`src/rtl/puf_pkg.sv`:
```
// Shared types and defaults for the PUF challenge/response evaluation controller.
package puf_pkg;

  typedef enum logic [2:0] {
    IDLE,
    RUN,
    SAMPLE,
    SETTLE,
    VOTE,
    REPORT,
    WAIT_REL
  } state_t;

  localparam int DEF_CHAL_W         = 8;
  localparam int DEF_RESP_W         = 8;
  localparam int DEF_EN_W           = 32;
  localparam int DEF_NUM_EVALS      = 5;
  localparam int DEF_SETTLE_CYCLES  = 16;
  localparam int DEF_TIMEOUT_CYCLES = 4096;

  // Width needed to count 0..n inclusive.
  function automatic int CNT_W(input int n);
    return (n < 1) ? 1 : $clog2(n + 1);
  endfunction

endpackage

```
`src/rtl/puf_eval_ctrl_if.sv`:
```
// Host-side request/acknowledge bundle of the PUF evaluation controller.
// Optional macro PUF_STABILITY_MASK_EN adds the stable_mask response field.
interface puf_eval_ctrl_if
  import puf_pkg::*;
#(
  parameter int CHAL_W = DEF_CHAL_W,
  parameter int RESP_W = DEF_RESP_W
);
  logic              host_req;
  logic              host_ack;
  logic [CHAL_W-1:0] challenge_in;
  logic [RESP_W-1:0] resp_out;
  logic              resp_valid;
  logic              timeout_err;
`ifdef PUF_STABILITY_MASK_EN
  logic [RESP_W-1:0] stable_mask;
`endif

  modport master (
    output host_req, host_ack, challenge_in,
`ifdef PUF_STABILITY_MASK_EN
    input  stable_mask,
`endif
    input  resp_out, resp_valid, timeout_err
  );

  modport slave (
    input  host_req, host_ack, challenge_in,
`ifdef PUF_STABILITY_MASK_EN
    output stable_mask,
`endif
    output resp_out, resp_valid, timeout_err
  );
endinterface

```
`src/rtl/puf_sync2.sv`:
```
// Two-flop synchroniser for a single asynchronous control input.
module puf_sync2 (
  input  logic clk,
  input  logic rst,
  input  logic d,
  output logic q
);
  logic meta_p0;

  always_ff @(posedge clk or posedge rst) begin
    if (rst) begin
      meta_p0 <= 1'b0;
      q       <= 1'b0;
    end else begin
      meta_p0 <= d;
      q       <= meta_p0;
    end
  end
endmodule

```
`src/rtl/puf_eval_ctrl.sv`:
```
// Challenge/response controller: runs NUM_EVALS PUF evaluations, majority-votes each bit.
// Optional macro PUF_STABILITY_MASK_EN adds a per-bit unanimity mask output.
module puf_eval_ctrl
  import puf_pkg::*;
#(
  parameter int CHAL_W         = DEF_CHAL_W,
  parameter int RESP_W         = DEF_RESP_W,
  parameter int EN_W           = DEF_EN_W,
  parameter int NUM_EVALS      = DEF_NUM_EVALS,
  parameter int SETTLE_CYCLES  = DEF_SETTLE_CYCLES,
  parameter int TIMEOUT_CYCLES = DEF_TIMEOUT_CYCLES
) (
  input  logic                clk,
  input  logic                rst,
  puf_eval_ctrl_if.slave      host,
  input  logic                puf_done,
  input  logic [RESP_W-1:0]   puf_response,
  output logic [EN_W-1:0]     puf_enables,
  output logic [CHAL_W-1:0]   puf_challenge
);
  localparam int VCNT_W  = CNT_W(NUM_EVALS);
  localparam int CYC_MAX = (TIMEOUT_CYCLES > SETTLE_CYCLES) ? TIMEOUT_CYCLES : SETTLE_CYCLES;
  localparam int CYC_W   = $clog2(CYC_MAX + 1);
  localparam logic [CYC_W-1:0]  TMO_LAST    = CYC_W'(TIMEOUT_CYCLES - 1);
  localparam logic [CYC_W-1:0]  SETTLE_LAST = CYC_W'(SETTLE_CYCLES - 1);
  localparam logic [3:0]        EVAL_LAST   = 4'(NUM_EVALS - 1);
  localparam logic [VCNT_W:0]   NE_REF      = (VCNT_W + 1)'(NUM_EVALS);
  localparam logic [VCNT_W-1:0] NE_V        = VCNT_W'(NUM_EVALS);

  state_t              state;
  logic                req_s, ack_s, done_s, req_d;
  logic [3:0]          eval_cnt;
  logic [CYC_W-1:0]    cyc_cnt;
  logic [VCNT_W-1:0]   vote_cnt [RESP_W];
  logic                en_r, valid_r, tmo_r;
  logic [CHAL_W-1:0]   chal_r;
  logic [RESP_W-1:0]   resp_r;
  logic                start;

  puf_sync2 u_sync_req  (.clk(clk), .rst(rst), .d(host.host_req), .q(req_s));
  puf_sync2 u_sync_ack  (.clk(clk), .rst(rst), .d(host.host_ack), .q(ack_s));
  puf_sync2 u_sync_done (.clk(clk), .rst(rst), .d(puf_done),      .q(done_s));

  // Only a low-to-high request edge starts a run; a level left over from reset or abort does not.
  assign start = (state == IDLE) && req_s && !req_d;

  always_ff @(posedge clk or posedge rst) begin
    if (rst) begin
      state    <= IDLE;
      req_d    <= 1'b0;
      eval_cnt <= '0;
      cyc_cnt  <= '0;
      en_r     <= 1'b0;
      valid_r  <= 1'b0;
      tmo_r    <= 1'b0;
      chal_r   <= '0;
      resp_r   <= '0;
      for (int i = 0; i < RESP_W; i++) vote_cnt[i] <= '0;
    end else begin
      req_d <= req_s;
      unique case (state)
        IDLE: if (start) begin
          // challenge_in is held steady by the host while host_req is high
          chal_r   <= host.challenge_in;
          resp_r   <= '0;
          tmo_r    <= 1'b0;
          eval_cnt <= '0;
          cyc_cnt  <= '0;
          for (int i = 0; i < RESP_W; i++) vote_cnt[i] <= '0;
          en_r     <= 1'b1;
          state    <= RUN;
        end
        RUN: begin
          if (!req_s) begin
            en_r  <= 1'b0;
            state <= WAIT_REL;
          end else if (done_s) begin
            en_r  <= 1'b0;
            state <= SAMPLE;
          end else if (cyc_cnt == TMO_LAST) begin
            en_r    <= 1'b0;
            tmo_r   <= 1'b1;
            valid_r <= 1'b1;
            state   <= REPORT;
          end else begin
            cyc_cnt <= cyc_cnt + 1'b1;
          end
        end
        SAMPLE: begin
          for (int i = 0; i < RESP_W; i++)
            vote_cnt[i] <= vote_cnt[i] + VCNT_W'(puf_response[i]);
          eval_cnt <= eval_cnt + 1'b1;
          cyc_cnt  <= '0;
          state    <= (eval_cnt == EVAL_LAST) ? VOTE : SETTLE;
        end
        SETTLE: begin
          // Leave only once settle time has elapsed and the core has released done.
          if (!req_s) begin
            state <= WAIT_REL;
          end else if (cyc_cnt == SETTLE_LAST && !done_s) begin
            cyc_cnt <= '0;
            en_r    <= 1'b1;
            state   <= RUN;
          end else if (cyc_cnt != SETTLE_LAST) begin
            cyc_cnt <= cyc_cnt + 1'b1;
          end
        end
        VOTE: begin
          for (int i = 0; i < RESP_W; i++)
            resp_r[i] <= ({vote_cnt[i], 1'b0} > NE_REF);
          valid_r <= 1'b1;
          state   <= REPORT;
        end
        REPORT: if (ack_s) begin
          valid_r <= 1'b0;
          state   <= WAIT_REL;
        end
        WAIT_REL: if (!req_s && !ack_s) state <= IDLE;
        default: state <= IDLE;
      endcase
    end
  end

`ifdef PUF_STABILITY_MASK_EN
  logic [RESP_W-1:0] mask_r;

  always_ff @(posedge clk or posedge rst) begin
    if (rst) begin
      mask_r <= '0;
    end else if (start) begin
      mask_r <= '0;
    end else if (state == VOTE) begin
      for (int i = 0; i < RESP_W; i++)
        mask_r[i] <= (vote_cnt[i] == '0) || (vote_cnt[i] == NE_V);
    end
  end

  assign host.stable_mask = mask_r;
`endif

  assign puf_enables      = {EN_W{en_r}};
  assign puf_challenge    = chal_r;
  assign host.resp_out    = resp_r;
  assign host.resp_valid  = valid_r;
  assign host.timeout_err = tmo_r;
endmodule

```
`src/flat_wrapper.sv`:
```
// flat-port wrapper written by rule: the top's interface ports become plain ports
module puf_eval_ctrl_flat import puf_pkg::*;
#(
  parameter int CHAL_W         = DEF_CHAL_W,
  parameter int RESP_W         = DEF_RESP_W,
  parameter int EN_W           = DEF_EN_W,
  parameter int NUM_EVALS      = DEF_NUM_EVALS,
  parameter int SETTLE_CYCLES  = DEF_SETTLE_CYCLES,
  parameter int TIMEOUT_CYCLES = DEF_TIMEOUT_CYCLES
)
  (clk, rst, puf_done, puf_response, puf_enables, puf_challenge, host_host_req, host_host_ack, host_challenge_in, host_resp_out, host_resp_valid, host_timeout_err);
  puf_eval_ctrl_if #(.CHAL_W(CHAL_W), .RESP_W(RESP_W)) host_i ();
  input  logic clk;
  input  logic rst;
  input  logic puf_done;
  input  logic [RESP_W-1:0] puf_response;
  output logic [EN_W-1:0] puf_enables;
  output logic [CHAL_W-1:0] puf_challenge;
  input wire logic [$bits(host_i.host_req)-1:0] host_host_req;
  input wire logic [$bits(host_i.host_ack)-1:0] host_host_ack;
  input wire logic [$bits(host_i.challenge_in)-1:0] host_challenge_in;
  output wire logic [$bits(host_i.resp_out)-1:0] host_resp_out;
  output wire logic [$bits(host_i.resp_valid)-1:0] host_resp_valid;
  output wire logic [$bits(host_i.timeout_err)-1:0] host_timeout_err;
  assign host_i.host_req = host_host_req;
  assign host_i.host_ack = host_host_ack;
  assign host_i.challenge_in = host_challenge_in;
  assign host_resp_out = host_i.resp_out;
  assign host_resp_valid = host_i.resp_valid;
  assign host_timeout_err = host_i.timeout_err;
  puf_eval_ctrl #(.CHAL_W(CHAL_W), .RESP_W(RESP_W), .EN_W(EN_W), .NUM_EVALS(NUM_EVALS), .SETTLE_CYCLES(SETTLE_CYCLES), .TIMEOUT_CYCLES(TIMEOUT_CYCLES)) u_core (.clk(clk), .rst(rst), .host(host_i), .puf_done(puf_done), .puf_response(puf_response), .puf_enables(puf_enables), .puf_challenge(puf_challenge));
endmodule
```
`config.mk`:
```
export PLATFORM = asap7
export DESIGN_NAME = puf_eval_ctrl_flat
export DESIGN_NICKNAME = d
export VERILOG_FILES = /design/src/rtl/puf_pkg.sv /design/src/rtl/puf_eval_ctrl_if.sv /design/src/rtl/puf_sync2.sv /design/src/rtl/puf_eval_ctrl.sv /design/src/flat_wrapper.sv
export SDC_FILE = /design/constraint.sdc
export NUM_CORES = 1
export LEC_CHECK = 0
export BUFFER_PORTS_ARGS = -buffer_cell BUFx2_ASAP7_75t_R
export CORE_ASPECT_RATIO = 1.4
export CORE_MARGIN = 1.5
export CORE_UTILIZATION = 45
export CORNER = BC
export CTS_CLUSTER_SIZE = 16
export DETAILED_ROUTE_END_ITERATION = 7
export PLACE_DENSITY = 0.67
export SLEW_MARGIN = 10
export SYNTH_ARGS = -nofsm -noshare
export SYNTH_HDL_FRONTEND = slang
export SYNTH_SLANG_ARGS = --single-unit
export TNS_END_PERCENT = 100
```
`constraint.sdc`:
```
# times in ps, capacitances in fF
create_clock -name clk -period 300 [get_ports clk]
set_input_delay 60 -clock clk [delete_from_list [all_inputs] [get_ports clk]]
set_output_delay 60 -clock clk [all_outputs]
set_load 3 [all_outputs]
```
==> qor.yml, run 1 <==
drt:
  wirelength_um: 1150
  drtIter0Drc: 168
  wl_m2_um: 401
  drt.antenna.violating_nets: 0
  drc: 0
  m3_length_um: 633
  routed-wl-m4_um: 59
  drt-vias-per-instance: 6.44
  firstDrtPassIters: 2
  num_vias: 4104
  routedWlPerCell_um: 1.81
place:
  dp.cells: 621
  gp_congestion: 0.542
  port_buffers: 70
  detailed_place.area_um2: 65.1
  post-dp-hpwl_um: 827
  pre_cts_ws_ps: 49.9
critical_path:
  critPathSlowestCell: "DFFASRHQNx1"
  cp-end-kind: "register"
  reg2reg_depth: 6
  worstPathCellList: "OR5x1, NOR2x2, AND4x1, OR3x1, OA21x2, AO21x1"
  r2r_setup_slack_ps: 45
  reg2reg_from: "u_core.cyc_cnt[0]"
  criticalPathCategory: "register to register"
  startpoint_type: "register"
  cp-startpoint: "u_core.cyc_cnt[0]"
  critPathMaxFanout: 12
  endpoint: "u_core.cyc_cnt[12]"
  slowest_delay_ps: 62
  arrival_ps: 289
  r2r-end: "u_core.cyc_cnt[12]"
  critical_path_required_ps: 333
grt:
  m2_usage_pct: 14.2
  use_m4_pct: 2.05
  grt_max_degree: 71
  grt_busiest_layer: "M3"
  grt_overflow: 0
  grt_pass1_wl_um: 1820
  use_m3_pct: 14.9
  grt_pass1_vias: 3696
  groute.usage.overall_pct: 6.95
pwr:
  power_switching_mw: 0.781
  p_int_mw: 1.11
  p_per_area_mw_per_mm2: 28200
  pwr-share-seq_pct: 32.1
  ir_worst_vdd_uv: 8200
  combPwrFrac_pct: 53.1
  leakagePower_nw: 31.9
  switching_share_pct: 41.3
  power_mw: 1.89
  pwr-share-clk_pct: 14.9
floorplan:
  start_util_pct: 46.5
  die_w_um: 12.5
  dieArea_um2: 205
  die_y_um: 16.3
  rows: 48
  core-area_um2: 123
  pin_count: 71
timing:
  hold_viol_final: 0
  setup_viol: 0
  period_minus_slack_ps: 255
  max_clock_freq_mhz: 3910
  fin_ws_ps: 44.6
  worst_pin_slew_ps: 136
  slew_headroom_pct: 57.6
  skew_ps: 3.01
  rsz0062_at_grt: "no"
  final_max_slew_viol_count: 0
  period_share_pct: 85.1
  whs_ps: 10.4
  setup_tns_ps: 0
flow_run:
  drv_cap: 0
cts:
  clk_pin_slew_ps: 17
  cts_resized: 0
  clk_latency_ps: 47
  cts_tree: "built"
  numClockSinks: 70
  clockBufferDepth: 2
  htree_levels: 3
  holdBufCountCts: 0
  cts-root-buf: "BUFx4"
  numCtsBuffers: 9
  postCtsSetupBuffers: 0
logic_synthesis:
  syn_inst: 427
  ys.warnings.count: 1
  synth-seq-cells: 70
  synth_top_cell_by_area: "DFFASRHQNx1"
  synth_area_leaders: "DFFASRHQNx1 (46%), OA21x2 (6.2%), INVx1 (5.9%), BUFx2 (5.7%), AO21x1 (4.6%)"
  synth.top_cell.area_share_pct: 46.4
  synthFlopType: "DFFASRHQNx1"
  ys_async_sr_fraction_pct: 100
  ys_types: 32
  syn_avg_cell_area_um2: 0.134
  syn_area_um2: 57.2
  ys_seq_area_share_pct: 46.4
  synth.top_cells.by_count: "INVx1 (77), DFFASRHQNx1 (70), BUFx2 (45)"
  yosysMostFrequentCell: "INVx1"
cells_and_area:
  fin_cells: 637
  drive_gt1_share_pct: 32.5
  stdcell_area_um2: 67.1
  nNetsFinal: 557
  utilization_pct: 54.5
  num_antenna_cells: 0
  area_growth_pct: 17.2
min_path:
  hold_path.class: "input pin to register"
outcome:
  status: "completed"
flip-flops by register name (all words and copies together) (netlist names):
name and flops:
u_core.cyc_cnt 13, u_core.vote_cnt 24, u_core.host.resp_out 8, u_core.host.resp_valid 1
u_core.eval_cnt 4, u_core.u_sync_req.q 1, u_core.u_sync_done.meta_p0 1, u_core.u_sync_ack.meta_p0 1
u_core.u_sync_done.q 1, u_core.host.timeout_err 1, u_core.req_d 1, u_core.u_sync_req.meta_p0 1
u_core.en_r 1, u_core.u_sync_ack.q 1, u_core.puf_challenge 8, u_core.state 3
how the worst min path moves through the flow:
stage	start	end	slack (ps)	depth (start not counted)
final	host_host_req	u_core.u_sync_req.meta_p0	10	1
after global routing	host_host_req	u_core.u_sync_req.meta_p0	7	1
after CTS	host_host_ack	u_core.u_sync_ack.meta_p0	10	1
after detailed placement	u_core.u_sync_done.meta_p0	u_core.u_sync_done.q	31	1
after global placement	u_core.u_sync_done.meta_p0	u_core.u_sync_done.q	31	1
after floorplan	u_core.u_sync_ack.meta_p0	u_core.u_sync_ack.q	31	1
logic make-up after synthesis:
family                 synth area share (%)
other                                0.0764
XOR/XNOR                               1.68
AND/OR/NAND/NOR                        19.6
flip-flops                             46.4
AO/OA/AOI/OAI                          19.9
buffers and inverters                  12.4
layout make-up:
| type | count | area, µm² |
|---|---|---|
| clock buffers | 15 | 1.88 |
| clock inverters | 1 | 0.102 |
| fillers | 713 | 56.1 |
| inverters | 77 | 3.38 |
| multi-input cells | 231 | 23.6 |
| flip-flops and latches | 70 | 26.5 |
| well taps | 96 | 2.80 |
| tie cells | 70 | 3.06 |
| repair buffers | 77 | 5.77 |
power by group through the flow:
| stage | clock network [mW] | logic [mW] | registers [mW] |
|---|---|---|---|
| 2_1_floorplan | 0 | 0.900 | 0.592 |
| 3_3_place_gp | 0 | 0.998 | 0.611 |
| 3_5_place_dp | 0 | 1.01 | 0.614 |
| 4_1_cts | 0.284 | 1.01 | 0.606 |
| 5_1_grt | 0.295 | 1.05 | 0.615 |
| 6_report | 0.281 | 1.00 | 0.606 |
metal layers:
| layer | vias to the layer above | share of wire [%] |
|---|---|---|
| M2 | 2278 | 35 |
| M7 | - | 0 |
| M5 | 0 | 4.9 |
| M4 | 73 | 5.1 |
| M6 | 0 | 0 |
| M3 | 202 | 55 |
| M1 | 1551 | - |
worst max-delay path, delay by kind of cell (launching register included):
| family | cells | cell delay, ps |
|---|---|---|
| AND/OR/NAND/NOR | 4 | 139 |
| flip-flops | 1 | 62 |
| AO/OA/AOI/OAI | 2 | 37 |
layout by cell type (no fill, tap or decap), types with 2 or more instances in the layout:
cell type,count
INVx1,76
BUFx2,72
DFFASRHQNx1,70
TIEHIx1,70
OA21x2,35
AO21x1,30
OR3x1,21
NOR2x1,17
AND4x1,15
OA211x2,13
NAND2x1,12
AND2x2,12
AND3x1,11
OR2x2,10
AOI21x1,10
BUFx4,9
OAI22x1,8
AO32x1,7
OR4x1,6
XNOR2x2,6
BUFx3,6
AND5x1,5
NOR3x1,2
OR5x1,2
BUFx8,2
BUFx12,2
(Power assumes the default switching activity.)
==> run 2: changes to the inputs <==
- GPL_TIMING_DRIVEN: unset -> 0
==> run 2 against run 1 <==
Against the previous run:
- worst setup slack lost 7.2 ps
- critical path type is now register to primary output
- critical path depth shrank 3
- count of clock-buffer cells in the layout shrank 1
- hold slack gained 0.28 ps
- via count grew 3.8%
- first-iteration DRC count shrank 49%
- register-to-register slack gained 16 ps
- largest power group unchanged
- sequential power shrank 2%
- maximum frequency shrank 2.7%
- clock skew shrank 0.32 ps
- sequential cell count is the same
==> qor.yml, run 2 (same netlist as run 1, synthesis figures left out) <==
outcome:
  status: "completed"
cts:
  numClockSinks: 70  # unchanged
  clockBufferDepth: 2  # unchanged
  clk_latency_ps: 48  # about the same
  htree_levels: 3  # unchanged
  cts_tree: "built"
  postCtsSetupBuffers: 0  # unchanged
  numCtsBuffers: 9  # unchanged
  clk_pin_slew_ps: 16  # about the same
  cts-root-buf: "BUFx4"
  cts_resized: 0  # unchanged
  holdBufCountCts: 0  # unchanged
critical_path:
  startpoint_type: "register"
  critPathMaxFanout: 32  # +20
  critical_path_required_ps: 240  # -93 ps
  criticalPathCategory: "register to primary output"
  cp-startpoint: "u_core.en_r"
  arrival_ps: 203  # -86 ps
  cp-end-kind: "primary output"
  r2r_setup_slack_ps: 60  # +16 ps
  reg2reg_from: "u_core.cyc_cnt[2]"
timing:
  worst_pin_slew_ps: 130  # -6.11 ps
  max_clock_freq_mhz: 3810  # -2.7%
  whs_ps: 10.7  # +0.283 ps
  rsz0062_at_grt: "no"
  period_share_pct: 87.5  # +2.4 points
  skew_ps: 2.69  # -0.324 ps
  slew_headroom_pct: 59.5  # +1.9 points
  hold_viol_final: 0  # unchanged
  final_max_slew_viol_count: 0  # unchanged
  period_minus_slack_ps: 263  # +7.19 ps
  setup_viol: 0  # unchanged
  fin_ws_ps: 37.4  # -7.19 ps
  setup_tns_ps: 0  # unchanged
flow_run:
  drv_cap: 0  # unchanged
cells_and_area:
  regMostFlops: "u_core.vote_cnt"
  mostFrequentLayoutCells: "BUFx2 (117), INVx1 (76), DFFASRHQNx1 (70), TIEHIx1 (70), OA21x2 (35)"
  num_antenna_cells: 0  # unchanged
  final_common_cell: "BUFx2"
  drive_gt1_share_pct: 37.5  # +5.0 points
  nNetsFinal: 600  # +7.7%
  area_growth_pct: 23.4
  top_regs: "u_core.vote_cnt x24, u_core.cyc_cnt x13"
  largest_reg_flops: 24  # unchanged
  fin_cells: 680  # +6.8%
floorplan:
  pin_count: 71  # unchanged
  dieArea_um2: 205  # unchanged
  rows: 48  # unchanged
  start_util_pct: 46.5  # unchanged
  die_w_um: 12.5  # unchanged
  die_y_um: 16.3  # unchanged
  core-area_um2: 123  # unchanged
min_path:
  min-delay-start: "host_host_req"
  hold_path.class: "input pin to register"
drt:
  firstDrtPassIters: 4  # +2
  drtIter0Drc: 86  # -49%
  routed-wl-m4_um: 67  # +14%
  routedWlPerCell_um: 1.72  # -4.6%
  wirelength_um: 1170  # +1.8%
  drt-vias-per-instance: 6.26  # -2.8%
  num_vias: 4258  # +3.8%
  m3_length_um: 644  # +1.7%
  drc: 0  # unchanged
  wl_m2_um: 393  # -2.0%
  drt.antenna.violating_nets: 0  # unchanged
grt:
  grt_overflow: 0  # unchanged
  grt_pass1_wl_um: 1900  # +4.9%
  grt_max_degree: 33  # -54%
  groute.usage.overall_pct: 7.26  # +0.32 points
  grt_pass1_vias: 4072  # +10%
pwr:
  p_per_area_mw_per_mm2: 28100  # -0.17%
  power_mw: 1.99  # +5.1%
  leakagePower_nw: 34.6  # +8.7%
  ir_worst_vdd_uv: 7140  # -13%
place:
  pre_cts_ws_ps: 64.7  # +14.8 ps
  post-dp-hpwl_um: 888  # +7.4%
  dp.cells: 664  # +6.9%
  port_buffers: 70  # unchanged
  gp_congestion: 0.539  # -0.57%
-- run 2: area by class of cell --
cell class | count | area [µm²]
Buffer | 48 | 3.72
Clock buffer | 14 | 1.65
Fill cell | 722 | 52.6
Tap cell | 96 | 2.80
Sequential cell | 70 | 26.5
Tie cell | 70 | 3.06
Clock inverter | 2 | 0.160
Timing Repair Buffer | 72 | 5.74
Inverter | 77 | 3.38
Multi-Input combinational cell | 231 | 23.6
-- run 2: path summary, 6_finish.rpt --
kind / to / cells after the start
worst min-delay path: u_core.u_sync_req.meta_p0 / 1
min in group asynchronous: u_core.puf_challenge[1] / 2
worst min register to register: u_core.u_sync_ack.q / 1
worst max-delay path: puf_enables[12] / 3
worst max register to register: u_core.state[1] / 7
max in group asynchronous: u_core.host.resp_valid / 3
-- run 2: through the flow --
step	area (µm²)	util (%)
2_1_floorplan	60.2	-
3_3_place_gp	68.1	55.3
3_5_place_dp	68.8	55.9
4_1_cts	70.6	57.3
5_1_grt	70.6	57.3
6_report	70.6	57.3
-- run 2: critical path: stages (launching register included) --
cell         delay [ps]
DFFASRHQNx1          47
INVx1                62
BUFx2                28
BUFx2                17
-- run 2: report_power, final --
group	internal, mW	switching, mW
combinational	0.550	0.582
clock	0.136	0.123
sequential	0.490	0.105
-- run 2: per-layer routing --
layer	up-vias	global-route usage, %	part of all wire, %
M7	-	0	0
M3	232	16.3	55
M5	0	3.19	5.7
M1	1637	-	-
M4	76	1.59	5.7
M6	0	0	0
M2	2313	14.0	34
